**config.mk**
```make
export PLATFORM = asap7
export DESIGN_NAME = bpc_rr_scheduler_flat
export DESIGN_NICKNAME = d
export VERILOG_FILES = /design/src/rtl/bpc_rr_scheduler_if.sv /design/src/rtl/bpc_rr_scheduler.sv /design/src/flat_wrapper.sv
export SDC_FILE = /design/constraint.sdc
export NUM_CORES = 1
export LEC_CHECK = 0
export BUFFER_PORTS_ARGS = -buffer_cell BUFx2_ASAP7_75t_R
export CELL_PAD_IN_SITES_DETAIL_PLACEMENT = 1
export CELL_PAD_IN_SITES_GLOBAL_PLACEMENT = 2
export CORE_MARGIN = 2
export CORE_UTILIZATION = 30
export CORNER = WC
export CTS_CLUSTER_DIAMETER = 10
export DETAILED_ROUTE_END_ITERATION = 8
export GPL_TIMING_DRIVEN = 0
export PLACE_DENSITY_LB_ADDON = 0.12
export SLEW_MARGIN = 20
export SYNTH_ARGS = -nofsm -noshare
export SYNTH_HDL_FRONTEND = slang
export SYNTH_SLANG_ARGS = --single-unit
```
**constraint.sdc**
```tcl
# times in ps, capacitances in fF
create_clock -name clk_i -period 480 [get_ports clk_i]
set_input_delay 24 -clock clk_i [delete_from_list [all_inputs] [get_ports clk_i]]
set_output_delay 24 -clock clk_i [all_outputs]
set_load 2 [all_outputs]
```
**src/rtl/bpc_rr_scheduler_if.sv**
```systemverilog
// Handshake bundle between the round-robin scheduler, its requesters, the shared
// population counter and the response consumer.
interface bpc_rr_scheduler_if #(
  parameter int WIDTH = 8,
  parameter int N_REQ = 4
);
  localparam int IDW = $clog2(N_REQ);
  localparam int RW  = $clog2(WIDTH) + 1;

  logic [N_REQ-1:0]       req_val_i;
  logic [N_REQ*WIDTH-1:0] req_data_i;
  logic [N_REQ-1:0]       req_ready_o;
  logic [WIDTH-1:0]       cnt_data_o;
  logic                   cnt_val_o;
  logic [RW-1:0]          cnt_data_i;
  logic                   cnt_val_i;
  logic                   resp_val_o;
  logic [IDW-1:0]         resp_id_o;
  logic [RW-1:0]          resp_data_o;
  logic                   resp_err_o;

  modport slave (
    input  req_val_i, req_data_i, cnt_data_i, cnt_val_i,
    output req_ready_o, cnt_data_o, cnt_val_o,
    output resp_val_o, resp_id_o, resp_data_o, resp_err_o
  );

  modport master (
    output req_val_i, req_data_i, cnt_data_i, cnt_val_i,
    input  req_ready_o, cnt_data_o, cnt_val_o,
    input  resp_val_o, resp_id_o, resp_data_o, resp_err_o
  );
endinterface

```
**src/rtl/bpc_rr_scheduler.sv**
```systemverilog
// Round-robin front end sharing one population counter between N_REQ clients,
// one operation in flight, with a timeout error response.
//
// state  | meaning
// S_IDLE | scanning requesters from the rr pointer, accept on any valid
// S_WAIT | word issued to counter, waiting for result or timeout
// S_RESP | one-cycle tagged response to the client side
module bpc_rr_scheduler #(
  parameter int WIDTH   = 8,
  parameter int N_REQ   = 4,
  parameter int TIMEOUT = 64
) (
  input  logic                clk_i,
  input  logic                arstn_i,
  bpc_rr_scheduler_if.slave   bus
);
  localparam int IDW = $clog2(N_REQ);
  localparam int RW  = $clog2(WIDTH) + 1;
  localparam int TW  = $clog2(TIMEOUT);

  typedef enum logic [1:0] {
    S_IDLE = 2'd0,
    S_WAIT = 2'd1,
    S_RESP = 2'd2
  } state_t;

  state_t           state_q, state_d;
  logic [IDW-1:0]   ptr_q, ptr_d;
  logic [IDW-1:0]   id_q, id_d;
  logic [WIDTH-1:0] cnt_data_q, cnt_data_d;
  logic             cnt_val_q, cnt_val_d;
  logic [TW-1:0]    tmr_q, tmr_d;
  logic [IDW-1:0]   resp_id_q, resp_id_d;
  logic [RW-1:0]    resp_data_q, resp_data_d;
  logic             resp_err_q, resp_err_d;

  logic [IDW-1:0]   grant;
  logic [IDW-1:0]   idx;
  logic             any_val;
  logic [N_REQ-1:0] ready;

  // Scan from the highest offset down so the lowest offset from ptr wins.
  always_comb begin
    grant   = '0;
    idx     = '0;
    any_val = 1'b0;
    for (int i = N_REQ - 1; i >= 0; i--) begin
      idx = IDW'((int'(ptr_q) + i) % N_REQ);
      if (bus.req_val_i[idx]) begin
        grant   = idx;
        any_val = 1'b1;
      end
    end
  end

  always_comb begin
    state_d     = state_q;
    ptr_d       = ptr_q;
    id_d        = id_q;
    cnt_data_d  = cnt_data_q;
    cnt_val_d   = 1'b0;
    tmr_d       = tmr_q;
    resp_id_d   = resp_id_q;
    resp_data_d = resp_data_q;
    resp_err_d  = resp_err_q;
    ready       = '0;
    case (state_q)
      S_IDLE: begin
        if (any_val) begin
          ready      = N_REQ'(1) << grant;
          cnt_data_d = bus.req_data_i[int'(grant)*WIDTH +: WIDTH];
          cnt_val_d  = 1'b1;
          id_d       = grant;
          ptr_d      = (int'(grant) == N_REQ - 1) ? '0 : grant + IDW'(1);
          tmr_d      = TW'(TIMEOUT - 1);
          state_d    = S_WAIT;
        end
      end
      S_WAIT: begin
        // A result arriving on the terminal-count cycle still wins over the timeout.
        if (bus.cnt_val_i) begin
          resp_id_d   = id_q;
          resp_data_d = bus.cnt_data_i;
          resp_err_d  = 1'b0;
          state_d     = S_RESP;
        end else if (tmr_q == '0) begin
          resp_id_d   = id_q;
          resp_data_d = '0;
          resp_err_d  = 1'b1;
          state_d     = S_RESP;
        end else begin
          tmr_d = tmr_q - TW'(1);
        end
      end
      S_RESP:  state_d = S_IDLE;
      default: state_d = S_IDLE;
    endcase
  end

  always_ff @(posedge clk_i or negedge arstn_i) begin
    if (!arstn_i) begin
      state_q     <= S_IDLE;
      ptr_q       <= '0;
      id_q        <= '0;
      cnt_data_q  <= '0;
      cnt_val_q   <= 1'b0;
      tmr_q       <= '0;
      resp_id_q   <= '0;
      resp_data_q <= '0;
      resp_err_q  <= 1'b0;
    end else begin
      state_q     <= state_d;
      ptr_q       <= ptr_d;
      id_q        <= id_d;
      cnt_data_q  <= cnt_data_d;
      cnt_val_q   <= cnt_val_d;
      tmr_q       <= tmr_d;
      resp_id_q   <= resp_id_d;
      resp_data_q <= resp_data_d;
      resp_err_q  <= resp_err_d;
    end
  end

  // Grant strobe is combinational, so mask it while reset is held.
  assign bus.req_ready_o = arstn_i ? ready : '0;
  assign bus.cnt_data_o  = cnt_data_q;
  assign bus.cnt_val_o   = cnt_val_q;
  assign bus.resp_val_o  = (state_q == S_RESP);
  assign bus.resp_id_o   = resp_id_q;
  assign bus.resp_data_o = resp_data_q;
  assign bus.resp_err_o  = resp_err_q;
endmodule

```
**src/flat_wrapper.sv**
```systemverilog
// flat-port wrapper written by rule: the top's interface ports become plain ports
module bpc_rr_scheduler_flat 
#(
  parameter int WIDTH   = 8,
  parameter int N_REQ   = 4,
  parameter int TIMEOUT = 64
)
  (clk_i, arstn_i, bus_req_val_i, bus_req_data_i, bus_cnt_data_i, bus_cnt_val_i, bus_req_ready_o, bus_cnt_data_o, bus_cnt_val_o, bus_resp_val_o, bus_resp_id_o, bus_resp_data_o, bus_resp_err_o);
  bpc_rr_scheduler_if #(.WIDTH(WIDTH), .N_REQ(N_REQ)) bus_i ();
  input  logic clk_i;
  input  logic arstn_i;
  input wire logic [$bits(bus_i.req_val_i)-1:0] bus_req_val_i;
  input wire logic [$bits(bus_i.req_data_i)-1:0] bus_req_data_i;
  input wire logic [$bits(bus_i.cnt_data_i)-1:0] bus_cnt_data_i;
  input wire logic [$bits(bus_i.cnt_val_i)-1:0] bus_cnt_val_i;
  output wire logic [$bits(bus_i.req_ready_o)-1:0] bus_req_ready_o;
  output wire logic [$bits(bus_i.cnt_data_o)-1:0] bus_cnt_data_o;
  output wire logic [$bits(bus_i.cnt_val_o)-1:0] bus_cnt_val_o;
  output wire logic [$bits(bus_i.resp_val_o)-1:0] bus_resp_val_o;
  output wire logic [$bits(bus_i.resp_id_o)-1:0] bus_resp_id_o;
  output wire logic [$bits(bus_i.resp_data_o)-1:0] bus_resp_data_o;
  output wire logic [$bits(bus_i.resp_err_o)-1:0] bus_resp_err_o;
  assign bus_i.req_val_i = bus_req_val_i;
  assign bus_i.req_data_i = bus_req_data_i;
  assign bus_i.cnt_data_i = bus_cnt_data_i;
  assign bus_i.cnt_val_i = bus_cnt_val_i;
  assign bus_req_ready_o = bus_i.req_ready_o;
  assign bus_cnt_data_o = bus_i.cnt_data_o;
  assign bus_cnt_val_o = bus_i.cnt_val_o;
  assign bus_resp_val_o = bus_i.resp_val_o;
  assign bus_resp_id_o = bus_i.resp_id_o;
  assign bus_resp_data_o = bus_i.resp_data_o;
  assign bus_resp_err_o = bus_i.resp_err_o;
  bpc_rr_scheduler #(.WIDTH(WIDTH), .N_REQ(N_REQ), .TIMEOUT(TIMEOUT)) u_core (.clk_i(clk_i), .arstn_i(arstn_i), .bus(bus_i));
endmodule
```
==> results of run 1 <==
==> power by group <==
part	internal, uW	switching [uW]	total (uW)
combinational	122	97.8	220
clock	5.89	16.6	22.5
sequential	90.3	11.2	102
total	218	126	344
==> registers in the layout (all words and copies together) (netlist names) <==
signal,cells
u_core.bus.cnt_data_o,8
u_core.bus.cnt_val_o,1
u_core.bus.resp_data_o,4
u_core.bus.resp_err_o,1
u_core.bus.resp_id_o,2
u_core.id_q,2
u_core.ptr_q,2
u_core.state_q,2
u_core.tmr_q,6
==> layout make-up <==
cell class	instances	share of cell area
plain buffers	21	0.0679
clock buffers	3	0.00610
clock inverters	1	0.00203
inverters	33	0.0415
multi-input cells	110	0.338
flip-flops and latches	28	0.296
well taps	68	0.0553
tie cells	28	0.0342
repair buffers	77	0.159
==> how the worst min path moves through the flow <==
| stage | from | endpoint | slack (ps) | cells after the start |
|---|---|---|---|---|
| floorplan | arstn_i | u_core.bus.cnt_data_o[0]$_DFFE_PN0P_ | -4 | 0 |
| global placement | bus_cnt_val_i | u_core.bus.resp_err_o$_DFFE_PN0P_ | 61 | 2 |
| detailed placement | bus_cnt_val_i | u_core.bus.resp_err_o$_DFFE_PN0P_ | 61 | 2 |
| CTS | bus_cnt_val_i | u_core.bus.resp_err_o$_DFFE_PN0P_ | 4 | 4 |
| global route | arstn_i | u_core.bus.cnt_data_o[6]$_DFFE_PN0P_ | 3 | 2 |
| finish | arstn_i | u_core.bus.cnt_data_o[6]$_DFFE_PN0P_ | 3 | 2 |
==> cell families (layout without fill, tap and decap cells) <==
kind of cell,Yosys count,after routing,synth area share
flip-flops,28,28,0.401
XOR/XNOR,2,2,0.0121
AND/OR/NAND/NOR,58,58,0.207
other,1,28,0.00165
buffers and inverters,55,135,0.144
AO/OA/AOI/OAI,50,50,0.234
==> synthesized netlist by cell type (all sizes together) <==
cell type / n
INV: 33
DFFASRHQN: 28
BUF: 22
AND2: 21
AO221: 17
OA211: 9
AO21: 8
AND4: 7
NAND2: 7
OA21: 6
OR4: 6
AND3: 5
OR3: 5
AO32: 4
NOR2: 3
AOI22: 2
OAI21: 2
XNOR2: 2
AO31: 1
AOI21: 1
NAND3: 1
NOR3: 1
OR2: 1
OR5: 1
TIEHI: 1
==> stage by stage <==
stage               hold slack, ps  cells  total power (uW)  setup TNS (ps)
global placement              61.4    351               314           -1.11
detailed placement            61.5    351               314               0
floorplan                    -4.25    221               269               0
CTS                           3.71    369               348           -33.1
global route                  3.12    369               362           -83.6
finish                        3.08    369               344               0
==> what timing repair did <==
| item | CTS | global route |
|---|---|---|
| hold buffers | 7 | 0 |
| endpoints found under the setup margin | 12 | 12 |
| endpoints found under the hold margin | 33 | 0 |
| setup buffers | 7 | 2 |
| cloned | 0 | 0 |
| resized for setup | 10 | 8 |
| pin swaps | 1 | 3 |
==> layer usage <==
layer | part of all wire | up-vias | GRT usage
M7 | 0 | - | 0
M6 | 0 | 0 | 0
M5 | 0.11 | 0 | 0.0319
M4 | 0.052 | 60 | 0.0154
M3 | 0.43 | 94 | 0.0866
M2 | 0.40 | 1172 | 0.104
M1 | - | 856 | -
==> reports/results.md, run 1 <==
| Result | Value |
|:---|:---|
| M2 layer wirelength in the final routing | 286 um |
| Slew at the pin closest to its max-slew limit | 198 ps |
| Number of ports placed on the die boundary | 64 |
| Number of hold violations in the final report | 0 |
| Top cell type's share of synthesized area | 0.401 |
| Number of antenna cells inserted | 0 |
| Pins over their slew limit | 0 |
| Number of cells on the worst reg-to-reg path | 9 |
| Yosys warning total | 1 |
| Number of nets still failing antenna checks after routing | 0 |
| M3 routed wirelength | 309 um |
| Category of the worst setup path launch point | flip-flop |
| Cell Chain, Critical Path | BUFx3, AND2x4, AO21x1, AO221x1, BUFx6f, BUFx2, AO221x1, OA211x2, BUFx6f |
| Worst IR Drop VDD | 1920 uV |
| Path type of the worst min-delay path | primary input to async pin |
| Vias in the first global route | 2,135 |
| Critical path capture point type | flip-flop |
| Power density over cell area | 9600 nW/um2 |
| Leak | 0.349 uW |
| Mean cell area of the mapped netlist | 0.136 um2 |
| Clock tree from TritonCTS | built |
| Wire length of the first global-routing pass | 1110 um |
| Final Worst Setup Slack | 7.88 ps |
| Leading cell types in the layout, fill and taps excluded | BUFx2_ASAP7_75t_R, INVx1_ASAP7_75t_R, DFFASRHQNx1_ASAP7_75t_R, TIEHIx1_ASAP7_75t_R, AND2x2_ASAP7_75t_R |
| Clock network latency to the later pin of the worst-skew pair | 79 ps |
| Post-Synthesis Cells | 194 |
| CP startpoint | u_core.ptr_q[1]$_DFFE_PN0P_ |
| Beginning of the worst register-to-register path | u_core.ptr_q[1]$_DFFE_PN0P_ |
| Remaining Overflow, GRT | 0 |
| Largest cells by area after synthesis | DFFASRHQNx1_ASAP7_75t_R, AO221x1_ASAP7_75t_R, AND2x2_ASAP7_75t_R, BUFx6f_ASAP7_75t_R, INVx1_ASAP7_75t_R |
| Util after Layout | 0.420 |
| Overall track demand over capacity in global routing | 0.0482 |
| Post-CTS clock slew at the launch and capture registers of the worst setup and hold paths | 76 ps |
| Cell area after layout | 35.9 um2 |
| Die height | 13.4 um |
| Time the final worst path needs with I/O delays and setup | 472 ps |
| Detailed Place HPWL | 549 um |
| Count of final setup violators | 0 |
| # port buffers | 62 |
| DP Worst Slack | 0.267 ps |
| Total wire length | 716 um |
| Sequential cell area | 10.6 um2 |
| Crit path buf inv count | 4 |
| Master cell of the clock root buffer | BUFx2_ASAP7_75t_R |
| Data required time at the worst endpoint | 563 ps |
| Chip width | 13.4 um |
| TritonCTS Buffers | 3 |
| Max-slew headroom at the worst pin | 0.381 |
| Area of the mapped netlist | 26.4 um2 |
| Iter 0 DRT Violations | 87 |
| Count of different cell masters after synthesis | 30 |
| Yosys reg bits | 28 |
| M4 wire length | 37 um |
| Total die area | 179 um2 |
| Critical Path End | u_core.bus.cnt_data_o[2]$_DFFE_PN0P_ |
| Largest incremental delay on the critical path | 110 ps |
| Critical register-to-register path endpoint | u_core.bus.cnt_data_o[2]$_DFFE_PN0P_ |
| RSZ-0062 raised after global routing | true |
| Routability cong. | 0.560 |
| Multi-input combinational cell area | 12.1 um2 |
| Initial standard-cell utilization of the core | 0.310 |
| Post-layout net count | 345 |
| Total cell area at the placement stage | 34.1 um2 |
| Largest net degree at the start of global routing | 29 |
| Fillcell total | 573 |
| Run status | complete, no violations |
| Max clock buf depth | 2 |
| Largest area contributor in the netlist | DFFASRHQNx1_ASAP7_75t_R |
| Area added between synthesis and finish | 35.6% |
| Largest driver fanout on the critical path | 6 |
| Number of iterations in the first detailed-routing pass | 4 |
| Fraction of the cycle the final worst path needs | 0.984 |
| Maximum frequency from static timing analysis | 2120 MHz |
| Std cell rows | 34 |
| Core box area | 85.3 um2 |
| Flop-to-flop setup slack | 8 ps |
| Critical path depth in cells | 9 |
| Average wire per standard cell | 1.94 um |
| Sequential element share of the synthesized area | 0.401 |
| H-tree depth reported by CTS | 1 |
| Gate family responsible for the most delay along the worst path | compound AO/OA/AOI/OAI gates |
| Clock tree sinks | 28 |
| Via count | 2,182 |
| Setup CP Type | flip-flop to flip-flop |
| DR DRC count | 0 |
| Endpoint arrival time on the critical path | 555 ps |
| Cell at the slowest stage of the critical path | DFFASRHQNx1_ASAP7_75t_R |
| Worst clock skew on the final layout | 8.77 ps |
| Detail-routed via count per cell | 5.91 |
| Layout cell share with drive strength beyond 1 | 0.495 |
| Number of violations of the max-capacitance limit | 0 |
| Leading cell type in the layout, fill and taps excluded | BUFx2_ASAP7_75t_R |
Note: power is estimated with default switching activity, not from simulation.
==> run 2, diff against run 1 <==
--- a/config.mk
+++ b/config.mk
@@ -8,8 +8,9 @@
 export BUFFER_PORTS_ARGS = -buffer_cell BUFx2_ASAP7_75t_R
 export CELL_PAD_IN_SITES_DETAIL_PLACEMENT = 1
 export CELL_PAD_IN_SITES_GLOBAL_PLACEMENT = 2
+export CORE_ASPECT_RATIO = 2
 export CORE_MARGIN = 2
-export CORE_UTILIZATION = 30
+export CORE_UTILIZATION = 33
 export CORNER = WC
 export CTS_CLUSTER_DIAMETER = 10
 export DETAILED_ROUTE_END_ITERATION = 8
==> run 2 against run 1 <==
Net effect: die area down 4.0%; setup slack got worse by 7.4 ps; count of clock-buffer cells in the layout is the same; sequential power barely moved; first-iteration DRC count decreased by 29%; combinational power shrank 7%; clock skew decreased by 4.2 ps; global-route usage grew 0.51 points; largest cell class unchanged; largest power group unchanged; highest routed layer unchanged.
==> reports/results.md, run 2 (synthesis results as in run 1) <==
| Result | Value | vs previous |
|:---|:---|:---|
| M3 routed wirelength | 404 um | +31% |
| Fraction of the cycle the final worst path needs | 0.999 | +0.0153 |
| Worst IR Drop VDD | 1710 uV | -11% |
| Detail-routed via count per cell | 5.64 | -4.7% |
| Endpoint arrival time on the critical path | 557 ps | +2 ps |
| Core box area | 77.8 um2 | -8.8% |
| Worst clock skew on the final layout | 4.61 ps | -4.17 ps |
| Post-CTS clock slew at the launch and capture registers of the worst setup and hold paths | 44 ps | -32 ps |
| Part of the power in registers | 0.307 | +0.012 |
| Path type of the worst min-delay path | primary input to async pin |  |
| Cell Chain, Critical Path | BUFx3, BUFx6f, AND3x4, OR3x1, OR4x2, BUFx6f, AO221x1, OA211x2 |  |
| Setup CP Type | flip-flop to flip-flop |  |
| Std cell rows | 46 | +35% |
| Number of flip-flops in the largest register | 8 | unchanged |
| Clock network latency to the later pin of the worst-skew pair | 80 ps | about the same |
| Iter 0 DRT Violations | 62 | -29% |
| Number of hold violations in the final report | 0 | unchanged |
| M4 wire length | 78 um | +110% |
| Final sum of negative setup slack | 0 ps | unchanged |
| Total cell area at the placement stage | 34.8 um2 | +2.1% |
| Slew at the pin closest to its max-slew limit | 196 ps | -2.37 ps |
| Chip width | 10.3 um | -23% |
| Leak | 0.352 uW | +0.83% |
| Total die area | 172 um2 | -4.0% |
| Power density over cell area | 9040 nW/um2 | -5.9% |
| Number of antenna cells inserted | 0 | unchanged |
| Cell area after layout | 36.8 um2 | +2.6% |
| Maximum frequency from static timing analysis | 2090 MHz | -1.5% |
| M2 layer wirelength in the final routing | 236 um | -17% |
| Clock tree sinks | 28 | unchanged |
| Largest net degree at the start of global routing | 29 | unchanged |
| Vias in the first global route | 2,250 | +5.4% |
| Critical path capture point type | flip-flop |  |
| Power spent charging and discharging nets | 126 uW | about the same |
| Hold WS | 6.64 ps | +3.56 ps |
| Flop-to-flop setup slack | 0.5 ps | -7 ps |
| Count of final setup violators | 0 | unchanged |
| Number of iterations in the first detailed-routing pass | 4 | unchanged |
| Layout cell share with drive strength beyond 1 | 0.507 | +0.0116 |
| # port buffers | 62 | unchanged |
| Switching portion of total power | 0.378 | +0.0130 |
| Run status | complete, no violations |  |
| Category of the worst setup path launch point | flip-flop |  |
| Fillcell total | 563 | -1.7% |
| Critical path's most frequent cell | BUFx6f_ASAP7_75t_R |  |
| DR DRC count | 0 | unchanged |
| Area added between synthesis and finish | 39.1% |  |
| Die height | 16.7 um | +24% |
| Post-layout net count | 346 | +0.29% |
| TritonCTS Buffers | 3 | unchanged |
| Routability cong. | 0.513 | -8.3% |
| Via count | 2,221 | +1.8% |
| Wire length of the first global-routing pass | 1180 um | +6.8% |
| Total wire length | 756 um | +5.6% |
| Initial standard-cell utilization of the core | 0.340 | +0.0298 |
| Fraction of power consumed by the clock network | 0.079 | +0.014 |
| Data required time at the worst endpoint | 557 ps | -6 ps |
| Number of ports placed on the die boundary | 64 | unchanged |
| Number of nets still failing antenna checks after routing | 0 | unchanged |
| Max clock buf depth | 2 | unchanged |
| Critical Path End | u_core.bus.cnt_data_o[0]$_DFFE_PN0P_ |  |
| Max-slew headroom at the worst pin | 0.389 | +0.00739 |
| Detailed Place HPWL | 604 um | +10% |
| Cell at the slowest stage of the critical path | DFFASRHQNx1_ASAP7_75t_R |  |
| Pins over their slew limit | 0 | unchanged |
| Largest driver fanout on the critical path | 4 | -2 |
| Clock tree from TritonCTS | built |  |
| Master cell of the clock root buffer | BUFx4_ASAP7_75t_R |  |
| Overall track demand over capacity in global routing | 0.0534 | +0.00514 |
| RSZ-0062 raised after global routing | true |  |
| Remaining Overflow, GRT | 0 | unchanged |
| Number of cells on the worst reg-to-reg path | 8 | -1 |
| Largest incremental delay on the critical path | 103 ps | -7 ps |
| CP startpoint | u_core.ptr_q[1]$_DFFE_PN0P_ |  |
| Critical register-to-register path endpoint | u_core.bus.cnt_data_o[0]$_DFFE_PN0P_ |  |
| H-tree depth reported by CTS | 1 | unchanged |
| Beginning of the worst register-to-register path | u_core.ptr_q[1]$_DFFE_PN0P_ |  |
| Share of power burned in combinational logic | 0.614 | -0.026 |
| Time the final worst path needs with I/O delays and setup | 479 ps | +7.36 ps |
| Number of violations of the max-capacitance limit | 0 | unchanged |
| Internal power component | 206 uW | -5.4% |
| Sequential cell area | 10.6 um2 | unchanged |
| Multi-input combinational cell area | 12.5 um2 | +3.4% |
| Leading cell types in the layout, fill and taps excluded | BUFx2_ASAP7_75t_R, INVx1_ASAP7_75t_R, DFFASRHQNx1_ASAP7_75t_R, TIEHIx1_ASAP7_75t_R, AND2x2_ASAP7_75t_R |  |
| Average wire per standard cell | 1.92 um | -1.1% |
| Leading cell type in the layout, fill and taps excluded | BUFx2_ASAP7_75t_R |  |
[run 2: changes by cell type in the layout (fill, tap and decap cells not counted), moves of 2 or more]
cell                change
AND3x4_ASAP7_75t_R      +2
BUFx4_ASAP7_75t_R       +3
AND3x2_ASAP7_75t_R      -2
BUFx6f_ASAP7_75t_R      -5
BUFx2_ASAP7_75t_R       +2
[run 2: layout make-up]
cell class              instances  share of cell area
multi-input cells             110               0.340
well taps                      92              0.0729
repair buffers                 86               0.179
clock buffers                   3             0.00832
flip-flops and latches         28               0.289
tie cells                      28              0.0333
plain buffers                  13              0.0345
clock inverters                 1             0.00198
inverters                      33              0.0408
[run 2: critical path: cells and delay by family, from the launching register on]
kind	cells	cell delay, ps
AND/OR/NAND/NOR	3	165
flip-flops	1	103
buffers and inverters	3	108
AO/OA/AOI/OAI	2	99
[run 2: power groups by stage]
stage | sequential (uW) | clock, uW | combinational, uW
final | 102 | 26.4 | 204
after global placement | 105 | 0 | 208
after detailed placement | 106 | 0 | 210
after global routing | 103 | 28.8 | 216
after CTS | 102 | 27.5 | 208
after floorplan | 103 | 0 | 166
[run 2: stage by stage]
stage / utilization / cells / power [uW] / worst slack (ps)
detailed placement: 0.448 / 375 / 316 / -8.51
CTS: 0.470 / 392 / 338 / -13.0
global placement: 0.448 / 375 / 314 / -3.85
finish: 0.473 / 394 / 332 / 0.513
floorplan: - / 221 / 269 / 43.8
global route: 0.473 / 394 / 348 / -12.6
[run 2: worst min path at each step]
| stage | startpoint | endpoint | slack (ps) | cells past startpoint |
|---|---|---|---|---|
| after floorplan | arstn_i | u_core.bus.cnt_data_o[0]$_DFFE_PN0P_ | -4 | 0 |
| after CTS | arstn_i | u_core.tmr_q[1]$_DFFE_PN0P_ | 13 | 2 |
| after global placement | bus_cnt_val_i | u_core.bus.resp_err_o$_DFFE_PN0P_ | 62 | 2 |
| after detailed placement | bus_cnt_val_i | u_core.bus.resp_err_o$_DFFE_PN0P_ | 64 | 2 |
| final | arstn_i | u_core.tmr_q[1]$_DFFE_PN0P_ | 7 | 2 |
| after global routing | arstn_i | u_core.tmr_q[1]$_DFFE_PN0P_ | 17 | 2 |
[run 2: repair_timing]
item	4_1_cts	5_1_grt
setup buffers	13	4
resized for setup	22	5
endpoints found under the setup margin	12	11
pin swaps	19	9
hold buffers	7	0
endpoints found under the hold margin	33	0
[run 2: per-layer routing]
layer  track usage  up-vias  part of all wire
M7               0        -                 0
M6               0        0                 0
M5          0.0210        0             0.049
M4          0.0320       38              0.10
M3           0.122      107              0.53
M2          0.0829     1219              0.31
M1               -      857                 -
==> run 3, diff against run 2 <==
--- a/config.mk
+++ b/config.mk
@@ -16,6 +16,7 @@
 export DETAILED_ROUTE_END_ITERATION = 8
 export GPL_TIMING_DRIVEN = 0
 export PLACE_DENSITY_LB_ADDON = 0.12
+export REMOVE_ABC_BUFFERS = 1
 export SLEW_MARGIN = 20
 export SYNTH_ARGS = -nofsm -noshare
 export SYNTH_HDL_FRONTEND = slang
==> run 3 against run 2 <==
Net effect: the run now ends with setup timing unresolved; final cell count down 2.3%; non-clock buffer count down 10; flip-flop and latch count unchanged; total power down 6.7%; critical path depth down 2; sequential power about the same; via count down 2.5%; highest routed layer unchanged; global-route usage down 0.057 points; wire length down 1.1%; count of clock-buffer cells in the layout unchanged.
==> reports/results.md, run 3 (synthesis results as in run 1) <==
| Result | Value | vs previous |
|:---|:---|:---|
| Post-CTS clock slew at the launch and capture registers of the worst setup and hold paths | 46 ps | +2 ps |
| Critical path depth in cells | 6 | -2 |
| Core box area | 77.8 um2 | unchanged |
| Total die area | 172 um2 | unchanged |
| Leading cell types in the layout, fill and taps excluded | BUFx2_ASAP7_75t_R, INVx1_ASAP7_75t_R, DFFASRHQNx1_ASAP7_75t_R, TIEHIx1_ASAP7_75t_R, AND2x2_ASAP7_75t_R |  |
| Largest net degree at the start of global routing | 29 | unchanged |
| Number of antenna cells inserted | 0 | unchanged |
| Max clock buf depth | 2 | unchanged |
| Post-layout net count | 337 | -2.6% |
| Clock tree from TritonCTS | built |  |
| Layout cell share with drive strength beyond 1 | 0.485 | -0.0220 |
| RSZ-0062 raised after global routing | true |  |
| Slew at the pin closest to its max-slew limit | 195 ps | -0.993 ps |
| Total wire length | 748 um | -1.1% |
| Number of iterations in the first detailed-routing pass | 4 | unchanged |
| Switching portion of total power | 0.389 | +0.0110 |
| Part of the power in registers | 0.334 | +0.027 |
| Final Worst Setup Slack | -4.95 ps | -5.46 ps |
| Failing checks | setup timing |  |
| Power density over cell area | 8750 nW/um2 | -3.2% |
| Category of the worst setup path launch point | flip-flop |  |
| Critical path's most frequent cell | BUFx3_ASAP7_75t_R |  |
| Std cell rows | 46 | unchanged |
| H-tree depth reported by CTS | 1 | unchanged |
| Number of violations of the max-capacitance limit | 0 | unchanged |
| Wire length of the first global-routing pass | 1150 um | -3.1% |
| Area added between synthesis and finish | 34.0% |  |
| Fillcell total | 570 | +1.2% |
| Cell at the slowest stage of the critical path | DFFASRHQNx1_ASAP7_75t_R |  |
| Via count | 2,165 | -2.5% |
| Fraction of the cycle the final worst path needs | 1.01 | +0.0114 |
| Time the final worst path needs with I/O delays and setup | 485 ps | +5.46 ps |
| Vias in the first global route | 2,159 | -4.0% |
| Data required time at the worst endpoint | 456 ps | -101 ps |
| Cell area after layout | 35.4 um2 | -3.6% |
| Worst clock skew on the final layout | 5.01 ps | +0.403 ps |
| Maximum frequency from static timing analysis | 2060 MHz | -1.1% |
| Detailed Place HPWL | 555 um | -8.2% |
| Crit path buf inv count | 3 | unchanged |
| Average wire per standard cell | 1.94 um | +1.3% |
| Number of ports placed on the die boundary | 64 | unchanged |
| Leading cell type in the layout, fill and taps excluded | BUFx2_ASAP7_75t_R |  |
| Max-slew headroom at the worst pin | 0.392 | +0.00310 |
| Setup CP Type | flip-flop to primary output |  |
| Number of hold violations in the final report | 0 | unchanged |
| Largest incremental delay on the critical path | 119 ps | +16 ps |
| Clock tree sinks | 28 | unchanged |
| Run status | finished, violations left |  |
| Share of power burned in combinational logic | 0.579 | -0.035 |
| Master cell of the clock root buffer | BUFx4_ASAP7_75t_R |  |
| Gate family responsible for the most delay along the worst path | simple AND/OR/NAND/NOR gates |  |
| Number of flip-flops in the largest register | 8 | unchanged |
| Path type of the worst min-delay path | primary input to async pin |  |
| Critical path capture point type | primary output |  |
| Initial standard-cell utilization of the core | 0.340 | unchanged |
| DR DRC count | 0 | unchanged |
| Number of nets still failing antenna checks after routing | 0 | unchanged |
| Clock network latency to the later pin of the worst-skew pair | 81 ps | +2 ps |
| Die height | 16.7 um | unchanged |
| Number of cells on the worst reg-to-reg path | 6 | -2 |
| Pins over their slew limit | 0 | unchanged |
| Largest driver fanout on the critical path | 4 | unchanged |
| Remaining Overflow, GRT | 0 | unchanged |
| Detail-routed via count per cell | 5.62 | -0.24% |
| Count of final setup violators | 2 | +2 |
| Worst IR Drop VDD | 1550 uV | -9.4% |
| Routability cong. | 0.526 | +2.5% |
| Fraction of power consumed by the clock network | 0.087 | +0.008 |
| Power spent charging and discharging nets | 121 uW | -4.0% |
| # port buffers | 63 | +1.6% |
| Fin cells | 385 | -2.3% |
| Internal power component | 189 uW | -8.3% |
| Final sum of negative setup slack | -8.35 ps | -8.35 ps |
| Leak | 0.322 uW | -8.6% |
| Overall track demand over capacity in global routing | 0.0528 | -0.000569 |
| Cell Chain, Critical Path | BUFx3, OR4x2, AND3x4, INVx2, AND4x1, BUFx3 |  |
| Total cell area at the placement stage | 32.6 um2 | -6.5% |
| Number of cells after detailed placement | 354 | -5.6% |
| TritonCTS Buffers | 3 | unchanged |
| Chip width | 10.3 um | unchanged |
| Iter 0 DRT Violations | 57 | -8.1% |
| Multi-input combinational cell area | 12.4 um2 | -1.0% |
| Sequential cell area | 10.6 um2 | unchanged |
| Endpoint arrival time on the critical path | 461 ps | -96 ps |
-- run 3: final cells by class --
| class | count | share of cell area |
|---|---|---|
| Multi-Input combinational cell | 111 | 0.350 |
| Sequential cell | 28 | 0.299 |
| Timing Repair Buffer | 89 | 0.188 |
| Tap cell | 92 | 0.0757 |
| Inverter | 33 | 0.0420 |
| Tie cell | 28 | 0.0346 |
| Clock buffer | 3 | 0.00864 |
| Clock inverter | 1 | 0.00206 |
-- run 3: metal layers --
| layer | wire [um] | track usage |
|---|---|---|
| M7 | 0 | 0 |
| M5 | 44 | 0.0245 |
| M4 | 89 | 0.0356 |
| M6 | 0 | 0 |
| M3 | 375 | 0.113 |
| M2 | 238 | 0.0841 |
-- run 3: through the flow --
| step | setup WS (ps) | power, uW | util | hold slack [ps] |
|---|---|---|---|---|
| floorplan | 48.9 | 221 | - | -4.25 |
| global placement | -11.6 | 264 | 0.418 | 62.8 |
| detailed placement | -13.2 | 265 | 0.418 | 63.0 |
| CTS | -6.61 | 306 | 0.448 | 10.8 |
| global route | -16.6 | 325 | 0.456 | 10.8 |
| finish | -4.95 | 310 | 0.456 | 5.97 |
-- run 3: power by group through the flow --
stage	clock network, uW	registers (uW)	logic (uW)
after detailed placement	0	110	155
after global routing	29.5	106	190
after floorplan	0	107	114
after CTS	27.5	107	172
final	27.0	104	180
after global placement	0	109	155
-- run 3: final timing paths --
check	end	slack [ps]	startpoint
setup / recovery	bus_req_ready_o[1]	-5	u_core.ptr_q[1]$_DFFE_PN0P_
hold / removal	u_core.ptr_q[1]$_DFFE_PN0P_	6	arstn_i
setup reg to reg	u_core.bus.cnt_data_o[3]$_DFFE_PN0P_	22	u_core.ptr_q[1]$_DFFE_PN0P_
hold reg to reg	u_core.bus.resp_err_o$_DFFE_PN0P_	89	u_core.bus.resp_err_o$_DFFE_PN0P_
max in group asynchronous	u_core.bus.cnt_val_o$_DFF_PN0_	420	arstn_i
min in group clk_i	u_core.bus.resp_data_o[3]$_DFFE_PN0P_	13	bus_cnt_val_i
-- run 3: timing repair --
action,CTS,global route
gates resized for setup,8,2
hold endpoints to repair,33,0
cloned,1,0
setup buffers,8,7
pin swaps,3,4
hold buffers,11,0
setup endpoints to repair,13,4
